===== config.mk =====
export PLATFORM = ihp-sg13g2
export DESIGN_NAME = dds_nco_pipe
export DESIGN_NICKNAME = d
export VERILOG_FILES = /design/src/rtl/dds_nco_pipe.sv
export SDC_FILE = /design/constraint.sdc
export NUM_CORES = 1
export LEC_CHECK = 0
export BUFFER_PORTS_ARGS = -buffer_cell sg13g2_buf_4
export CAP_MARGIN = 20
export CORE_MARGIN = 20
export CORE_UTILIZATION = 55
export CTS_CLUSTER_SIZE = 6
export DETAILED_ROUTE_END_ITERATION = 10
export PLACE_DENSITY = 0.77
export REMOVE_ABC_BUFFERS = 1
export SETUP_SLACK_MARGIN = 0.02
export SYNTH_ARGS = -nofsm -noshare
export SYNTH_HDL_FRONTEND = slang
export SYNTH_SLANG_ARGS = --single-unit

===== constraint.sdc =====
create_clock -name clk_in -period 2.4 [get_ports clk_in]
set_input_delay 0.48 -clock clk_in [delete_from_list [all_inputs] [get_ports clk_in]]
set_output_delay 0.48 -clock clk_in [all_outputs]
set_load 0.05 [all_outputs]

===== src/rtl/dds_nco_pipe.sv =====
// Numerically controlled oscillator for the DDS path: phase accumulator with coherent FTW
// update, square/saw/triangle shaping and amplitude scaling over a 3-register pipeline.
module dds_nco_pipe #(
  parameter int ACC_W = 16,
  parameter int OUT_W = 8,
  parameter int AMP_W = 8
) (
  input  logic             clk_in,
  input  logic             rst_n,
  input  logic             enable_in,
  input  logic             phase_clr_in,
  input  logic [ACC_W-1:0] ftw_in,
  input  logic             ftw_valid_in,
  output logic             ftw_ready_out,
  input  logic [1:0]       wavesel_in,
  input  logic [AMP_W-1:0] amp_in,
  output logic [OUT_W-1:0] wave_out,
  output logic             wave_valid_out,
  output logic             wrap_out
);

  localparam logic ST_IDLE = 1'b0;
  localparam logic ST_PEND = 1'b1;
  localparam int   STAGES  = 2;
  localparam int   PW      = OUT_W + AMP_W + 1;

  logic [ACC_W-1:0] acc, ftw_active, ftw_pending;
  logic [ACC_W:0]   acc_sum;
  logic             carry;
  logic             state, state_nxt, ready_q;
  logic             ftw_take, ftw_apply;
  logic [STAGES:0]  vld_pipe;  // [0] acc stage, [1] shaping stage, [2] output stage

  assign acc_sum = {1'b0, acc} + {1'b0, ftw_active};
  assign carry   = acc_sum[ACC_W];

  // A new FTW only lands on a wrap, a clear or while paused, so the phase never jumps mid-cycle.
  assign ftw_take  = (state == ST_IDLE) && ftw_valid_in && ready_q;
  assign ftw_apply = (state == ST_PEND) && ((enable_in && carry) || phase_clr_in || !enable_in);

  always_comb begin
    state_nxt = state;
    if (ftw_take)       state_nxt = ST_PEND;
    else if (ftw_apply) state_nxt = ST_IDLE;
  end

  always_ff @(posedge clk_in) begin
    if (!rst_n) begin
      state       <= ST_IDLE;
      ready_q     <= 1'b0;
      ftw_pending <= '0;
      ftw_active  <= '0;
    end else begin
      state   <= state_nxt;
      ready_q <= (state_nxt == ST_IDLE);
      if (ftw_take)  ftw_pending <= ftw_in;
      if (ftw_apply) ftw_active  <= ftw_pending;
    end
  end

  assign ftw_ready_out = ready_q;

  always_ff @(posedge clk_in) begin
    if (!rst_n) begin
      acc      <= '0;
      wrap_out <= 1'b0;
      vld_pipe <= '0;
    end else begin
      if (phase_clr_in) begin
        acc      <= '0;
        wrap_out <= 1'b0;
      end else if (enable_in) begin
        acc      <= acc_sum[ACC_W-1:0];
        wrap_out <= carry;
      end else begin
        wrap_out <= 1'b0;
      end
      vld_pipe <= {vld_pipe[STAGES-1:0], enable_in};
    end
  end

  // Shaping works on the top OUT_W phase bits; subtracting h from an unsigned ramp is an MSB flip.
  logic [OUT_W-1:0] p, raw_d, raw_q;
  logic [OUT_W-2:0] tri_t;

  assign p     = acc[ACC_W-1 -: OUT_W];
  assign tri_t = p[OUT_W-1] ? ~p[OUT_W-2:0] : p[OUT_W-2:0];

  always_comb begin
    raw_d = '0;
    case (wavesel_in)
      2'b01:   raw_d = p[OUT_W-1] ? {1'b1, {(OUT_W-1){1'b0}}} : {1'b0, {(OUT_W-1){1'b1}}};
      2'b10:   raw_d = {~p[OUT_W-1], p[OUT_W-2:0]};
      2'b11:   raw_d = {~tri_t[OUT_W-2], tri_t[OUT_W-3:0], 1'b0};
      default: raw_d = '0;
    endcase
  end

  // Gain is below unity, so the floored product always fits back in OUT_W bits.
  logic signed [PW-1:0] prod;
  logic                 prod_unused;

  assign prod        = $signed({{(AMP_W+1){raw_q[OUT_W-1]}}, raw_q}) * $signed({{OUT_W{1'b0}}, 1'b0, amp_in});
  assign prod_unused = ^{prod[AMP_W-1:0], prod[PW-1]};

  always_ff @(posedge clk_in) begin
    if (!rst_n) begin
      raw_q    <= '0;
      wave_out <= '0;
    end else begin
      raw_q    <= raw_d;
      wave_out <= prod[AMP_W +: OUT_W];
    end
  end

  assign wave_valid_out = vld_pipe[STAGES];

endmodule


===== ihp-sg13g2_excerpts/config.mk =====
# Some lines of ihp-sg13g2/config.mk
# A value set with ?= is a default, which the design's own settings replace.
export DONT_USE_CELLS += \
sg13g2_lgcp_1 \
sg13g2_sighold \
sg13g2_slgcp_1 \
sg13g2_dfrbp_2
export IO_PLACER_V ?= Metal2
export IO_PLACER_H ?= Metal3
export MIN_ROUTING_LAYER    ?= Metal2
export MAX_ROUTING_LAYER    ?= Metal5

===== ihp-sg13g2_excerpts/tech.lef =====
# Some lines of ihp-sg13g2/lef/sg13g2_tech.lef
LAYER Metal1
  TYPE ROUTING ;
  DIRECTION HORIZONTAL ;
  PITCH 0.42 ;
  WIDTH 0.16 ;
END Metal1
LAYER Metal2
  TYPE ROUTING ;
  DIRECTION VERTICAL ;
  PITCH 0.48 ;
  WIDTH 0.20 ;
END Metal2
LAYER Metal3
  TYPE ROUTING ;
  DIRECTION HORIZONTAL ;
  PITCH 0.42 ;
  WIDTH 0.20 ;
END Metal3
LAYER Metal4
  TYPE ROUTING ;
  DIRECTION VERTICAL ;
  PITCH 0.48 ;
  WIDTH 0.20 ;
END Metal4
LAYER Metal5
  TYPE ROUTING ;
  DIRECTION HORIZONTAL ;
  PITCH 0.42 ;
  WIDTH 0.20 ;
END Metal5
# Some lines of ihp-sg13g2/lef/sg13g2_stdcell.lef
SITE CoreSite
  CLASS CORE ;
  SIZE 0.48 BY 3.78 ;
END CoreSite

===== ihp-sg13g2_excerpts/setRC.tcl =====
# Some lines of ihp-sg13g2/setRC.tcl
# Resistance in kohm and capacitance in pF, per um of wire. Final timing uses extracted values instead.
set_layer_rc -layer Metal2 -resistance 2.53519E-03 -capacitance 1.69121E-04
set_layer_rc -layer Metal3 -resistance 1.54329E-03 -capacitance 1.82832E-04
set_layer_rc -layer Metal4 -resistance 6.31424E-04 -capacitance 1.66454E-04
set_layer_rc -layer Metal5 -resistance 6.84051E-04 -capacitance 8.57431E-05
set_wire_rc -signal -resistance 2.07259E-03 -capacitance 1.73072E-04
set_wire_rc -clock -resistance 2.48603E-03 -capacitance 1.44812E-04

===== ihp-sg13g2_excerpts/cells.lib =====
/* Excerpt of the cell library that the flow read, with its values unchanged. It holds, for a
   selection of cell families, the type with the most total area after synthesis (run 1). Some cells
   of the worst setup path after layout (run 1) are included. Some of that path's arcs have their
   delay table, with only the index points near the path's slews and loads. Where several tables fit
   an arc's edges, the slowest sets its delay; tables that set no delay on this path are left out.
   The other tables are samples, cut to their first index points. Everything else is left out. */
/* ihp-sg13g2/lib/sg13g2_stdcell_typ_1p20V_25C.lib */
library (sg13g2_stdcell_typ_1p20V_25C) {
  delay_model : table_lookup;
  capacitive_load_unit (1,pf);
  leakage_power_unit : "1pW";
  time_unit : "1ns";
  voltage_unit : "1V";
  nom_temperature : 25;
  nom_voltage : 1.2;
  operating_conditions (sg13g2_stdcell_typ_1p20V_25C) {
    process : 1;
    temperature : 25;
    voltage : 1.2;
  }
  power_lut_template (POWER_7x7ds1) {
    variable_1 : input_transition_time;
    variable_2 : total_output_net_capacitance;
  }
  lu_table_template (TIMING_DELAY_7x7ds1) {
    variable_1 : input_net_transition;
    variable_2 : total_output_net_capacitance;
  }
  power_lut_template (passive_POWER_7x1ds1) {
    variable_1 : input_transition_time;
  }
  cell (sg13g2_a21oi_2) {
    area : 14.5152;
    pin (Y) {
      direction : "output";
      function : "!((A1*A2)+B1)";
      timing () {
        related_pin : "A2";
        timing_sense : negative_unate;
        timing_type : combinational;
        cell_fall (TIMING_DELAY_7x7ds1) {
          index_1 ("0.0186, 0.0966, 0.174, 0.3294");
          index_2 ("0.001, 0.0468");
          values ( \
            "0.0407251, 0.137925", \
            "0.0687005, 0.175312", \
            "0.0866366, 0.20758", \
            "0.11129, 0.26087" \
          );
        }
      }
    }
    pin (A1) {
      direction : "input";
      capacitance : 0.00581304;
      rise_capacitance : 0.00575811;
      fall_capacitance : 0.00586796;
    }
    pin (A2) {
      direction : "input";
      capacitance : 0.00608028;
      rise_capacitance : 0.00617136;
      fall_capacitance : 0.0059892;
    }
    pin (B1) {
      direction : "input";
      capacitance : 0.00564011;
      rise_capacitance : 0.00578165;
      fall_capacitance : 0.00549856;
    }
  }
  cell (sg13g2_buf_2) {
    area : 9.072;
    pin (X) {
      direction : "output";
      function : "A";
      timing () {
        related_pin : "A";
        timing_sense : positive_unate;
        timing_type : combinational;
        cell_fall (TIMING_DELAY_7x7ds1) {
          index_1 ("0.0186, 0.0966, 0.174");
          index_2 ("0.001, 0.0468");
          values ( \
            "0.0610477, 0.122568", \
            "0.0973287, 0.160149", \
            "0.121182, 0.185907" \
          );
        }
      }
    }
    pin (A) {
      direction : "input";
      capacitance : 0.00261926;
      rise_capacitance : 0.002663;
      fall_capacitance : 0.00257552;
    }
  }
  cell (sg13g2_dfrbpq_1) {
    area : 48.9888;
    cell_leakage_power : 510.516;
    pin (Q) {
      direction : "output";
      function : "IQ";
    }
    pin (CLK) {
      direction : "input";
      capacitance : 0.00276968;
      rise_capacitance : 0.00296935;
      fall_capacitance : 0.00253673;
      internal_power () {
        rise_power (passive_POWER_7x1ds1) {
          index_1 ("0.0186, 0.0966");
          values ( \
            "0.0110468, 0.0106605" \
          );
        }
      }
    }
    pin (D) {
      direction : "input";
      capacitance : 0.00141962;
      rise_capacitance : 0.00140953;
      fall_capacitance : 0.00142972;
    }
    pin (RESET_B) {
      direction : "input";
      capacitance : 0.00508666;
      rise_capacitance : 0.00509659;
      fall_capacitance : 0.00507838;
    }
    ff (IQ,IQN) {
      clear : "RESET_B'";
      clocked_on : "CLK";
      next_state : "D";
    }
  }
  cell (sg13g2_nand2_1) {
    area : 7.2576;
    cell_leakage_power : 81.2456;
    pin (Y) {
      direction : "output";
      function : "!(A*B)";
      internal_power () {
        related_pin : "B";
        rise_power (POWER_7x7ds1) {
          index_1 ("0.0186, 0.0966");
          index_2 ("0.001, 0.0234, 0.039");
          values ( \
            "0.00191815, 0.00206323, 0.00203896", \
            "0.00176814, 0.00192937, 0.00193448" \
          );
        }
      }
    }
    pin (A) {
      direction : "input";
      capacitance : 0.00288593;
      rise_capacitance : 0.00292764;
      fall_capacitance : 0.00284422;
    }
    pin (B) {
      direction : "input";
      capacitance : 0.00297812;
      rise_capacitance : 0.00309603;
      fall_capacitance : 0.0028602;
    }
  }
  cell (sg13g2_nand3_1) {
    area : 9.072;
    pin (Y) {
      direction : "output";
      function : "!(A*B*C)";
      timing () {
        related_pin : "A";
        timing_sense : negative_unate;
        timing_type : combinational;
        cell_rise (TIMING_DELAY_7x7ds1) {
          index_1 ("0.0186, 0.0966, 0.174");
          index_2 ("0.001, 0.0234, 0.039");
          values ( \
            "0.0256186, 0.0893872, 0.132626", \
            "0.0492942, 0.132368, 0.176997", \
            "0.0610425, 0.166523, 0.216295" \
          );
        }
      }
    }
    pin (A) {
      direction : "input";
      capacitance : 0.00287977;
      rise_capacitance : 0.00291574;
      fall_capacitance : 0.0028438;
    }
    pin (B) {
      direction : "input";
      capacitance : 0.00300949;
      rise_capacitance : 0.00311491;
      fall_capacitance : 0.00290407;
    }
    pin (C) {
      direction : "input";
      capacitance : 0.00297917;
      rise_capacitance : 0.00310025;
      fall_capacitance : 0.00285809;
    }
  }
  cell (sg13g2_nor4_2) {
    area : 21.7728;
    pin (Y) {
      direction : "output";
      function : "!(A+B+C+D)";
      timing () {
        related_pin : "C";
        timing_sense : negative_unate;
        timing_type : combinational;
        cell_rise (TIMING_DELAY_7x7ds1) {
          index_1 ("0.0186, 0.0966, 0.174");
          index_2 ("0.001, 0.0468");
          values ( \
            "0.0914896, 0.366506", \
            "0.115165, 0.392629", \
            "0.13108, 0.416917" \
          );
        }
      }
    }
    pin (A) {
      direction : "input";
      capacitance : 0.00575888;
      rise_capacitance : 0.00569235;
      fall_capacitance : 0.0058254;
    }
    pin (B) {
      direction : "input";
      capacitance : 0.00571716;
      rise_capacitance : 0.00569981;
      fall_capacitance : 0.0057345;
    }
    pin (C) {
      direction : "input";
      capacitance : 0.00567206;
      rise_capacitance : 0.00570015;
      fall_capacitance : 0.00564397;
    }
    pin (D) {
      direction : "input";
      capacitance : 0.00553397;
      rise_capacitance : 0.00571868;
      fall_capacitance : 0.00534926;
    }
  }
  cell (sg13g2_o21ai_1) {
    area : 9.072;
    pin (Y) {
      direction : "output";
      function : "!((A1+A2)*B1)";
      timing () {
        related_pin : "B1";
        timing_sense : negative_unate;
        timing_type : combinational;
        when : "(!A1 * A2)";
        cell_rise (TIMING_DELAY_7x7ds1) {
          index_1 ("0.0966, 0.174");
          index_2 ("0.001, 0.0234");
          values ( \
            "0.049992, 0.147256", \
            "0.0625123, 0.18345" \
          );
        }
      }
    }
    pin (A1) {
      direction : "input";
      capacitance : 0.00337155;
      rise_capacitance : 0.00346418;
      fall_capacitance : 0.00327892;
    }
    pin (A2) {
      direction : "input";
      capacitance : 0.0033406;
      rise_capacitance : 0.00352754;
      fall_capacitance : 0.00315366;
    }
    pin (B1) {
      direction : "input";
      capacitance : 0.00320963;
      rise_capacitance : 0.00329962;
      fall_capacitance : 0.00311964;
    }
  }
  cell (sg13g2_xnor2_1) {
    area : 14.5152;
    cell_leakage_power : 194.767;
    pin (Y) {
      direction : "output";
      function : "!(A^B)";
    }
    pin (A) {
      direction : "input";
      capacitance : 0.00562179;
      rise_capacitance : 0.00565498;
      fall_capacitance : 0.0055886;
    }
    pin (B) {
      direction : "input";
      capacitance : 0.00508831;
      rise_capacitance : 0.00510961;
      fall_capacitance : 0.00506701;
    }
  }
}

**Word-level counts from Yosys, hierarchy flattened**

Index checks and enable logic that the tools add are counted.

- Bits in writable memories: 0
- Bits in latches: 0
- Bits in read-only memories: 0
- Memories kept: 0
- Output and inout port bits: 11
- Bits in registers: 70

- Bitwise logic cells: 7
- Multipliers: 1
- Reductions and logical operators: 9
- $add $sub $neg: 1
- Magnitude comparators: 0
- Equality and inequality tests: 3
- Shift-type cells: 0
- Multiplexer cells: 5
- Divide/modulo/power cells: 0

Operators by type and width:

| cell | number |
|---|---|
| $pmux W8 S3 | 1 |
| $add A16 B16 Y17 | 1 |
| $mul A8 B9 Y16 | 1 |
| $mux W8 | 1 |
| $mux W7 | 1 |
| $not A7 Y7 | 1 |
| $not A1 Y1 | 6 |
| $eq A2 B2 Y1 const B | 2 |
| $logic_and A1 B1 Y1 | 4 |
| $reduce_or A3 Y1 | 1 |
| $eq A2 B1 Y1 const B | 1 |
| $logic_or A1 B1 Y1 | 2 |
| $mux W1 | 2 |
| $reduce_or A2 Y1 | 1 |
| $logic_not A1 Y1 | 1 |

**Longest topological paths before layout**

Gate-level depths: netlist (run 1).

- Depth in word-level cells: 8
- Depth in mapped cells: 19
- Gate-level depth less buffers: 15

**Least setup slack after synthesis (run 1)**

No wires, ideal clock.

- Path type: in2reg
- Start: input port amp_in[3]
- End: register wave_out[6]
- Setup slack: -183 ps
- Stages: 17
- Arrival: 2460 ps
- Data required time: 2276 ps
- Cell sequence: buf_8 -> buf_8 -> nand2_2 -> xnor2_1 -> xnor2_1 -> xor2_1 -> mux2_1 -> nor3_1 -> xor2_1 -> nand4_1 -> a21oi_2 -> o21ai_1 -> a221oi_1 -> a21oi_1 -> a221oi_1 -> xnor2_1 -> nor2_1

- Cells in the longest elaborated chain, start to end: 1

Ends and longest elaborated chain:

| element | RTL line | source |
|---|---|---|
| from (decl) | 16 | `input logic [AMP_W-1:0] amp_in,` |
| $mul A8 B9 Y16 | 103 | `assign prod = $signed({{(AMP_W+1){raw_q[OUT_W-1]}}, raw_q}) * $signed({{OUT_W{1'b0}}, 1'b0, amp_in});` |
| to (signal assigned) | 112 | `wave_out <= prod[AMP_W +: OUT_W];` |
| to (decl) | 17 | `output logic [OUT_W-1:0] wave_out,` |

Every way passes these cells.
A chain may end at the register's enable or synchronous reset.

**Worst setup path after layout (run 1)**

- Start: register ftw_active[1]
- End: register ftw_active[10]

- Cells in the longest elaborated chain, start to end: 5

Ends and longest elaborated chain:

| element | RTL line | source |
|---|---|---|
| from (decl) | 27 | `logic [ACC_W-1:0] acc, ftw_active, ftw_pending;` |
| from (signal assigned) | 57 | `if (ftw_apply) ftw_active <= ftw_pending;` |
| $add A16 B16 Y17 | 34 | `assign acc_sum = {1'b0, acc} + {1'b0, ftw_active};` |
| $logic_and A1 B1 Y1 | 39 | `assign ftw_apply = (state == ST_PEND) && ((enable_in && carry) \|\| phase_clr_in \|\| !enable_in);` |
| $logic_or A1 B1 Y1 (2 in series) | 39 |  |
| $logic_and A1 B1 Y1 | 39 |  |

Every way passes these cells.

**The excerpt's cells in the synthesized netlist (run 1)**

Instances and area:

| library cell | number | total area (um2) |
|---|---|---|
| dfrbpq_1 | 70 | 3429.2 |
| nand2_1 | 146 | 1059.6 |
| xnor2_1 | 68 | 987.0 |
| o21ai_1 | 89 | 807.4 |
| nand3_1 | 29 | 263.1 |
| buf_2 | 18 | 163.3 |
| nor4_2 | 2 | 43.5 |
| a21oi_2 | 1 | 14.5 |
| other types (28) | 446 | 4502.3 |
| total | 869 | 11270.0 |

**Cell delays on the worst setup path of the routed design (run 1)**

With extracted wires. A load is pins plus wire; the timer also models wire resistance, so a delay can differ from the table's value at that load.

- Path type: reg2reg
- Launch clock arrival: 0.2890 ns

Arc by arc:

| library cell | pins | edge in and out | input wire delay (ns) | slew at the input (ns) | fanout | output load (pF) | cell delay (ns) | arrival at the output (ns) |
|---|---|---|---|---|---|---|---|---|
| dfrbpq_2 | CLK -> Q | rise -> rise | 0.0000 | 0.0271 | 4 | 0.0153 | 0.1940 | 0.4830 |
| buf_1 | A -> X | rise -> rise | 0.0001 | 0.0442 | 1 | 0.0075 | 0.0796 | 0.5626 |
| nor2_2 | A -> Y | rise -> fall | 0.0001 | 0.0399 | 2 | 0.0105 | 0.0439 | 0.6066 |
| or3_1 | B -> X | fall -> fall | 0.0001 | 0.0302 | 2 | 0.0130 | 0.1724 | 0.7791 |
| nand3_1 | A -> Y | fall -> rise | 0.0001 | 0.0636 | 3 | 0.0148 | 0.0852 | 0.8644 |
| a221oi_1 | B1 -> Y | rise -> fall | 0.0002 | 0.0851 | 1 | 0.0035 | 0.0843 | 0.9490 |
| buf_2 | A -> X | fall -> fall | 0.0000 | 0.0796 | 3 | 0.0126 | 0.1052 | 1.0542 |
| o21ai_1 | A2 -> Y | fall -> rise | 0.0001 | 0.0331 | 2 | 0.0119 | 0.1412 | 1.1955 |
| a21o_1 | A1 -> X | rise -> rise | 0.0001 | 0.1476 | 2 | 0.0079 | 0.1555 | 1.3512 |
| a221oi_1 | B2 -> Y | rise -> fall | 0.0001 | 0.0481 | 1 | 0.0082 | 0.0927 | 1.4439 |
| nor4_2 | C -> Y | fall -> rise | 0.0001 | 0.1143 | 2 | 0.0150 | 0.2039 | 1.6478 |
| a221oi_1 | B1 -> Y | rise -> fall | 0.0003 | 0.1848 | 2 | 0.0090 | 0.1438 | 1.7920 |
| o21ai_1 | A2 -> Y | fall -> rise | 0.0001 | 0.1131 | 2 | 0.0106 | 0.1639 | 1.9560 |
| a21oi_2 | A2 -> Y | rise -> fall | 0.0001 | 0.1436 | 2 | 0.0114 | 0.1057 | 2.0618 |
| o21ai_1 | A2 -> Y | fall -> rise | 0.0003 | 0.0672 | 2 | 0.0096 | 0.1391 | 2.2011 |
| buf_4 | A -> X | rise -> rise | 0.0001 | 0.1299 | 8 | 0.0561 | 0.1706 | 2.3718 |
| buf_8 | A -> X | rise -> rise | 0.0017 | 0.0731 | 3 | 0.0212 | 0.0902 | 2.4638 |
| nand3_1 | A -> Y | rise -> fall | 0.0001 | 0.0261 | 1 | 0.0080 | 0.0890 | 2.5530 |
| o21ai_1 | B1 -> Y | fall -> rise | 0.0002 | 0.1008 | 1 | 0.0016 | 0.0534 | 2.6065 |

- Arrival: 2.6065 ns
- Data required time: 2.5650 ns
- Setup slack: -0.0415 ns

==> results of run 1 <==
[critical path: cells and delay by family, from the launching register on]
family	cells	cell delay, ns
buffers and inverters	4	0.45
AO/OA/AOI/OAI	9	1.07
AND/OR/NAND/NOR	5	0.59
flip-flops	1	0.19
[where the power goes]
group	internal [mW]	switching [mW]	total [mW]
logic	0.262	0.308	0.570
registers	1.63	0.0164	1.65
clock network	1.01	0.418	1.43
[stage by stage]
stage,power [mW],setup WS [ns],hold WS (ns)
floorplan,1.94,-0.327,0.249
global placement,2.16,-0.236,0.251
detailed placement,2.17,-0.272,0.253
CTS,3.62,0.00307,0.261
global route,3.78,-0.232,0.266
finish,3.64,-0.0415,0.259
[path summary, 6_finish.rpt]
kind                 start        endpoint  slack, ns  cells past startpoint
max          ftw_active[1]  ftw_active[10]      -0.04                     18
min            vld_pipe[1]     vld_pipe[2]       0.26                      1
max reg2reg  ftw_active[1]  ftw_active[10]      -0.04                     18
min reg2reg    vld_pipe[1]     vld_pipe[2]       0.26                      1
[metal layers]
metal | up-vias | GRT usage, %
Metal2 | 2863 | 25.0
Metal3 | 272 | 12.7
Metal5 | - | 0
Metal4 | 0 | 0.121
Metal1 | 3572 | -
[cell families (layout without fill, tap and decap cells)]
family	after synthesis	count (layout)
AOI/OAI and AO/OA	203	203
xor gates and xnor gates	109	109
buffers and inverters	102	385
DFF	70	70
muxes	5	5
other	1	70
and+or+nand+nor	379	379
[sequential cells by signal, summed over array words and instances, names as in the netlist]
signal and count:
acc 16, ftw_active 16, ftw_pending 16, ftw_ready_out 1
raw_q 8, state 1, vld_pipe 3, wave_out 8
wrap_out 1
[what timing repair did]
action,in CTS,in global routing
gates resized for setup,9,70
pin swaps,14,73
setup buffers,32,42
setup endpoints to repair,6,29
[layout by cell type (no fill, tap or decap), types with 15 or more instances in the layout]
cell type,count
nand3_1,29
o21ai_1,89
and2_1,28
xnor2_1,68
buf_1,231
xor2_1,41
buf_2,31
nor2b_1,16
a21oi_1,51
tiehi,70
nand2b_1,19
a22oi_1,28
inv_1,42
nor2_1,68
nand2_2,16
buf_16,17
buf_4,44
buf_8,20
dfrbpq_1,57
a21o_1,15
nand2_1,137
[cell type report]
cell class	count	share of cell area (%)
multi-input combinational	696	46.5
sequential	70	23.0
timing repair buffer	326	20.6
clock buffer	17	4.99
tie	70	3.38
inverter	32	1.16
clock inverter	10	0.363
==> summary.md, run 1 <==
| Metric | Value |
|---|---|
| CTS root buf | buf_8 |
| Register area | 3450 sq um |
| Share of cells above drive strength 1 | 13.5% |
| Worst slew margin relative to its limit | 83.4% |
| Status | finished, violations left |
| RSZ-0062 raised after global routing | true |
| CP required | 2.56 ns |
| Row count | 37 |
| Initial DRC count | 436 |
| Setup Viol. Count Final | 13 |
| Hold WC Path Type | flip-flop to flip-flop |
| CP Launch Type | flip-flop |
| Via Count | 6707 |
| XOR/XNOR Fraction of Synth Area | 14.0% |
| First-pass GRT wire length | 36900 um |
| Leakage | 414 nW |
| Synth cell count leaders | nand2_1 (146), o21ai_1 (89), nor2_1 (71), dfrbpq_1 (70), xnor2_1 (68) |
| Combinational family with the most area after synthesis | simple AND/OR/NAND/NOR gates |
| Post-Syn Area | 11300 sq um |
| I/O pin count | 42 |
| Cts hold-fix bufs | 0 |
| Metal4 Wirelength | 1310 um |
| Well Taps | 0 |
| Full die area | 33500 sq um |
| Min Tclk post-route | 2.44 ns |
| Sequential share of the synthesized area | 30.4% |
| Synth unique cells | 36 |
| Cell taking the most area after synthesis | dfrbpq_1 |
| Non-filler instance count after layout | 1221 |
| Metal3 wire len | 8770 um |
| Area taken by multi-input logic gates | 6980 sq um |
| Yosys reg bits | 70 |
| Final Cell Area | 15000 sq um |
| Max_cap viols | 0 |
| Largest net degree at the start of global routing | 17 |
| DPL Wire Length | 16800 um |
| Fin crit share | 102% |
| CP max FO | 8 |
| Failing checks | fanout limit, setup timing |
| Max-fanout violation count | 1 |
| Pwr per Cell Area | 243 nW/um^2 |
| Gr ovfl total | 0 |
| Fillcell total | 914 |
| DRT Pass-1 Iters | 4 |
| Die H | 183 um |
| Max layer used | Metal4 |
| Simple-Gate Fraction of Synth Area | 28.2% |
| Synth Flop Type | dfrbpq_1 |
| Share of the synthesized area in the top cell type | 30.4% |
| Top achievable clock speed | 410 MHz |
| Clock slew at reported path FFs | 0.03 ns |
| CP cell instances | buf_1, nor2_2, or3_1, nand3_1, a221oi_1, buf_2, o21ai_1, a21o_1, a221oi_1, nor4_2, a221oi_1, o21ai_1, a21oi_2, o21ai_1, buf_4, buf_8, nand3_1, o21ai_1 |
| Worst VDD drop | 3.89 mV |
| Vias/cell | 5.49 |
| Most common cell in the netlist | nand2_1 |
| Clock buffer depth | 2 |
| TNS Setup | -0.232 ns |
| Compound-Gate Fraction of Synth Area | 17.8% |
| Routability cong. | 0.512 |
| CTS tree | built |
| CP max stage cell | nor4_2 |
| Worst Max-Slew Pin Slew | 0.417 ns |
| Crit-path max cell delay | 0.20 ns |
| Area growth syn-to-layout | 33.2% |
| Worst setup EP type | flip-flop |
| Kind of critical path | flip-flop to flip-flop |
| Dpl cell area | 13300 sq um |
| Vias in the first global route | 6258 |
| Die W | 183 um |
| Worst Skew | 0.00507 ns |
| Final wirelength | 23400 um |
| Data arrival, critical path | 2.61 ns |
| Final Hold Fails | 0 |
| # clock sinks | 70 |
| Global-route usage over all layers | 9.07% |
| Core area | 19900 sq um |
| Placed insts | 1132 |
| CTS H-tree depth | 4 |
| Worst skew pair latency | 0.29 ns |
| DR WL/cell | 19.1 um |
| Final nets | 1244 |
| PnR worst setup slack | -0.0415 ns |
| Syn avg cell area | 13.0 sq um |
| Max Slew Vio Count | 0 |
| # DRC | 0 |
| Synth top area cells | dfrbpq_1 (30%), nand2_1 (9.4%), xnor2_1 (8.8%) |
| Cts bufs inserted | 17 |
| Mapped Cells | 869 |
| Antenna diodes | 0 |
| Antenna viol nets, final | 0 |
| Synth warnings | 1 |
| Initial cell density of the core | 56.5% |
| Final Util | 75.3% |
| Worst path most repeated cell | o21ai_1 |
| Initial antenna violation count | 0 |
| Wl on Metal2 | 13300 um |
| Fraction of synthesized area in multiplexers | 0.805% |
| IO buf count | 41 |
Note: power is estimated with default switching activity, not from simulation.
==> inputs of run 2 (changes only) <==
RECOVER_POWER = 25   (was unset)
==> run 2 against run 1 <==
Sequential cell count did not move. Clock power barely moved. Cell area barely moved. Hold slack did not move. The flow still finishes with violations (fanout limit, setup timing). Sequential share of layout area barely moved. Final cell count did not move. Combinational power barely moved.
==> summary.md, run 2 (synthesis results as in run 1) <==
| Metric | Value |
|---|---|
| Antenna viol nets, final | 0 (unchanged) |
| Core area | 19900 sq um (unchanged) |
| Gr ovfl total | 0 (unchanged) |
| Initial cell density of the core | 56.5% (unchanged) |
| IO buf count | 41 (unchanged) |
| First-pass GRT wire length | 36900 um (unchanged) |
| Setup Viol. Count Final | 13 (unchanged) |
| Vias in the first global route | 6258 (unchanged) |
| RSZ-0062 raised after global routing | true |
| Non-filler instance count after layout | 1221 (unchanged) |
| RR Endpoint | ftw_active[10] |
| Hold Path Depth | 1 (unchanged) |
| Initial DRC count | 435 (-0.23%) |
| DPL Wire Length | 16800 um (unchanged) |
| CP Launch Type | flip-flop |
| Well Taps | 0 (unchanged) |
| Overall Power | 3.64 mW (about the same) |
| Cts hold-fix bufs | 0 (unchanged) |
| Share of cells above drive strength 1 | 13.4% (-0.082 points) |
| Worst slew margin relative to its limit | 83.4% (unchanged) |
| Biggest regs | acc (16), ftw_active (16), ftw_pending (16) |
| Routability cong. | 0.512 (unchanged) |
| Failing checks | fanout limit, setup timing |
| Worst Hold Launch | vld_pipe[1] |
| CP required | 2.57 ns (about the same) |
| CTS root buf | buf_8 |
| Most common cell after layout, fill and taps aside | buf_1 |
| Final Util | 75.2% (about the same) |
| Largest net degree at the start of global routing | 17 (unchanged) |
| Post-Place Worst Slack | -0.272 ns (unchanged) |
| Area taken by multi-input logic gates | 6980 sq um (unchanged) |
| Final nets | 1244 (unchanged) |
| Data arrival, critical path | 2.61 ns (about the same) |
| Hold WC Path Type | flip-flop to flip-flop |
| Global-route usage over all layers | 9.07% (unchanged) |
| Final Hold Slack | 0.259 ns (unchanged) |
| Vias/cell | 5.49 (about the same) |
| Fin crit share | 102% (about the same) |
| Final wirelength | 23400 um (about the same) |
| Fillcell total | 915 (+0.11%) |
| Max Slew Vio Count | 0 (unchanged) |
| Min Tclk post-route | 2.44 ns (-0.0000126 ns) |
| Worst Max-Slew Pin Slew | 0.417 ns (unchanged) |
| Top achievable clock speed | 410 MHz (about the same) |
| Die W | 183 um (unchanged) |
| Worst setup EP type | flip-flop |
| Clock slew at reported path FFs | 0.03 ns (about the same) |
| Worst Hold End | vld_pipe[2] |
| Max-fanout violation count | 1 (unchanged) |
| Leakage | 414 nW (about the same) |
| Sequential share of power | 45.2% (about the same) |
| Status | finished, violations left |
| Reg2Reg Depth | 18 (unchanged) |
| TNS Setup | -0.230 ns (+0.00212 ns) |
| Via Count | 6709 (+0.030%) |
| Die H | 183 um (unchanged) |
| CTS H-tree depth | 4 (unchanged) |
| Final Hold Fails | 0 (unchanged) |
| Kind of critical path | flip-flop to flip-flop |
| Combinational power share | 15.6% (about the same) |
| Worst VDD drop | 3.89 mV (about the same) |
| Row count | 37 (unchanged) |
| Switching Power | 0.743 mW (about the same) |
| Antenna diodes | 0 (unchanged) |
| Internal power | 2.90 mW (about the same) |
| # clock sinks | 70 (unchanged) |
| PnR worst setup slack | -0.0415 ns (+0.0000126 ns) |
| FF-to-FF Start | ftw_active[1] |
| Pwr per Cell Area | 243 nW/um^2 (about the same) |
| CTS tree | built |
| Max_cap viols | 0 (unchanged) |
| DR WL/cell | 19.1 um (about the same) |
| Full die area | 33500 sq um (unchanged) |
| Cts bufs inserted | 17 (unchanged) |
| Area growth syn-to-layout | 33.1% (about the same) |
| CP max FO | 8 (unchanged) |
| Final Cell Area | 15000 sq um (about the same) |
| Clock share of power | 39.2% (about the same) |
| DRT Pass-1 Iters | 4 (unchanged) |
| Placed insts | 1132 (unchanged) |
| Register area | 3450 sq um (unchanged) |
| I/O pin count | 42 (unchanged) |
| # DRC | 0 (unchanged) |
| Dpl cell area | 13300 sq um (unchanged) |
| Initial antenna violation count | 0 (unchanged) |
| Worst Skew | 0.00507 ns (+0.000000330 ns) |
| Most frequent cells in the layout | buf_1 (232), nand2_1 (137), o21ai_1 (89) |
| Clock buffer depth | 2 (unchanged) |
| Worst skew pair latency | 0.29 ns (about the same) |
| Net Sw Frac | 20.4% (about the same) |
| R2R setup slack | -0.04 ns (about the same) |
-- run 2: routing by layer --
metal | part of all wire [%] | vias to the layer above | global-route usage [%] | wire length, um
Metal3 | 38 | 271 | 12.7 | 8770
Metal1 | - | 3572 | - | -
Metal5 | 0 | - | 0 | 0
Metal4 | 5.6 | 0 | 0.121 | 1300
Metal2 | 57 | 2866 | 25.0 | 13300
-- run 2: worst max-delay path by stage --
stage	cells past startpoint	to	start	slack, ns
2_1_floorplan	14	ftw_active[14]	ftw_active[0]	-0.33
3_3_place_gp	17	wave_out[5]	amp_in[1]	-0.24
3_5_place_dp	18	wave_out[6]	amp_in[4]	-0.27
4_1_cts	16	wave_out[6]	raw_q[7]	0.003
5_1_grt	18	ftw_active[10]	ftw_active[1]	-0.23
6_report	18	ftw_active[10]	ftw_active[1]	-0.04
-- run 2: repair_timing --
item	CTS	global route
pin swaps	14	73
gates cloned	0	0
setup endpoints to repair	6	29
gates resized for setup	9	70
setup buffers	32	42
hold endpoints to repair	0	0
-- run 2: layout make-up --
cell class	count	share of cell area, %
Multi-Input combinational cell	696	46.5
Sequential cell	70	23.0
Timing Repair Buffer	326	20.5
Clock buffer	17	5.00
Tie cell	70	3.39
Inverter	32	1.16
Clock inverter	10	0.363
-- run 2: worst max-delay path: stages, from the launching register on --
cell and delay [ns]:
dfrbpq_2 0.19, buf_1 0.08, nor2_2 0.04, or3_1 0.17, nand3_1 0.09, a221oi_1 0.08, buf_2 0.11, o21ai_1 0.14
a21o_1 0.16, a221oi_1 0.09, nor4_2 0.20, a221oi_1 0.14, o21ai_1 0.16, a21oi_2 0.11, o21ai_1 0.14, buf_4 0.17
buf_8 0.09, nand3_1 0.09, o21ai_1 0.05
-- run 2: power groups by stage --
stage                     registers, mW  clock network [mW]  logic (mW)
after floorplan                    1.68                   0       0.258
after detailed placement           1.66                   0       0.517
final                              1.65                1.43       0.570
after CTS                          1.64                1.45       0.521
after global placement             1.65                   0       0.504
after global routing               1.65                1.50       0.625
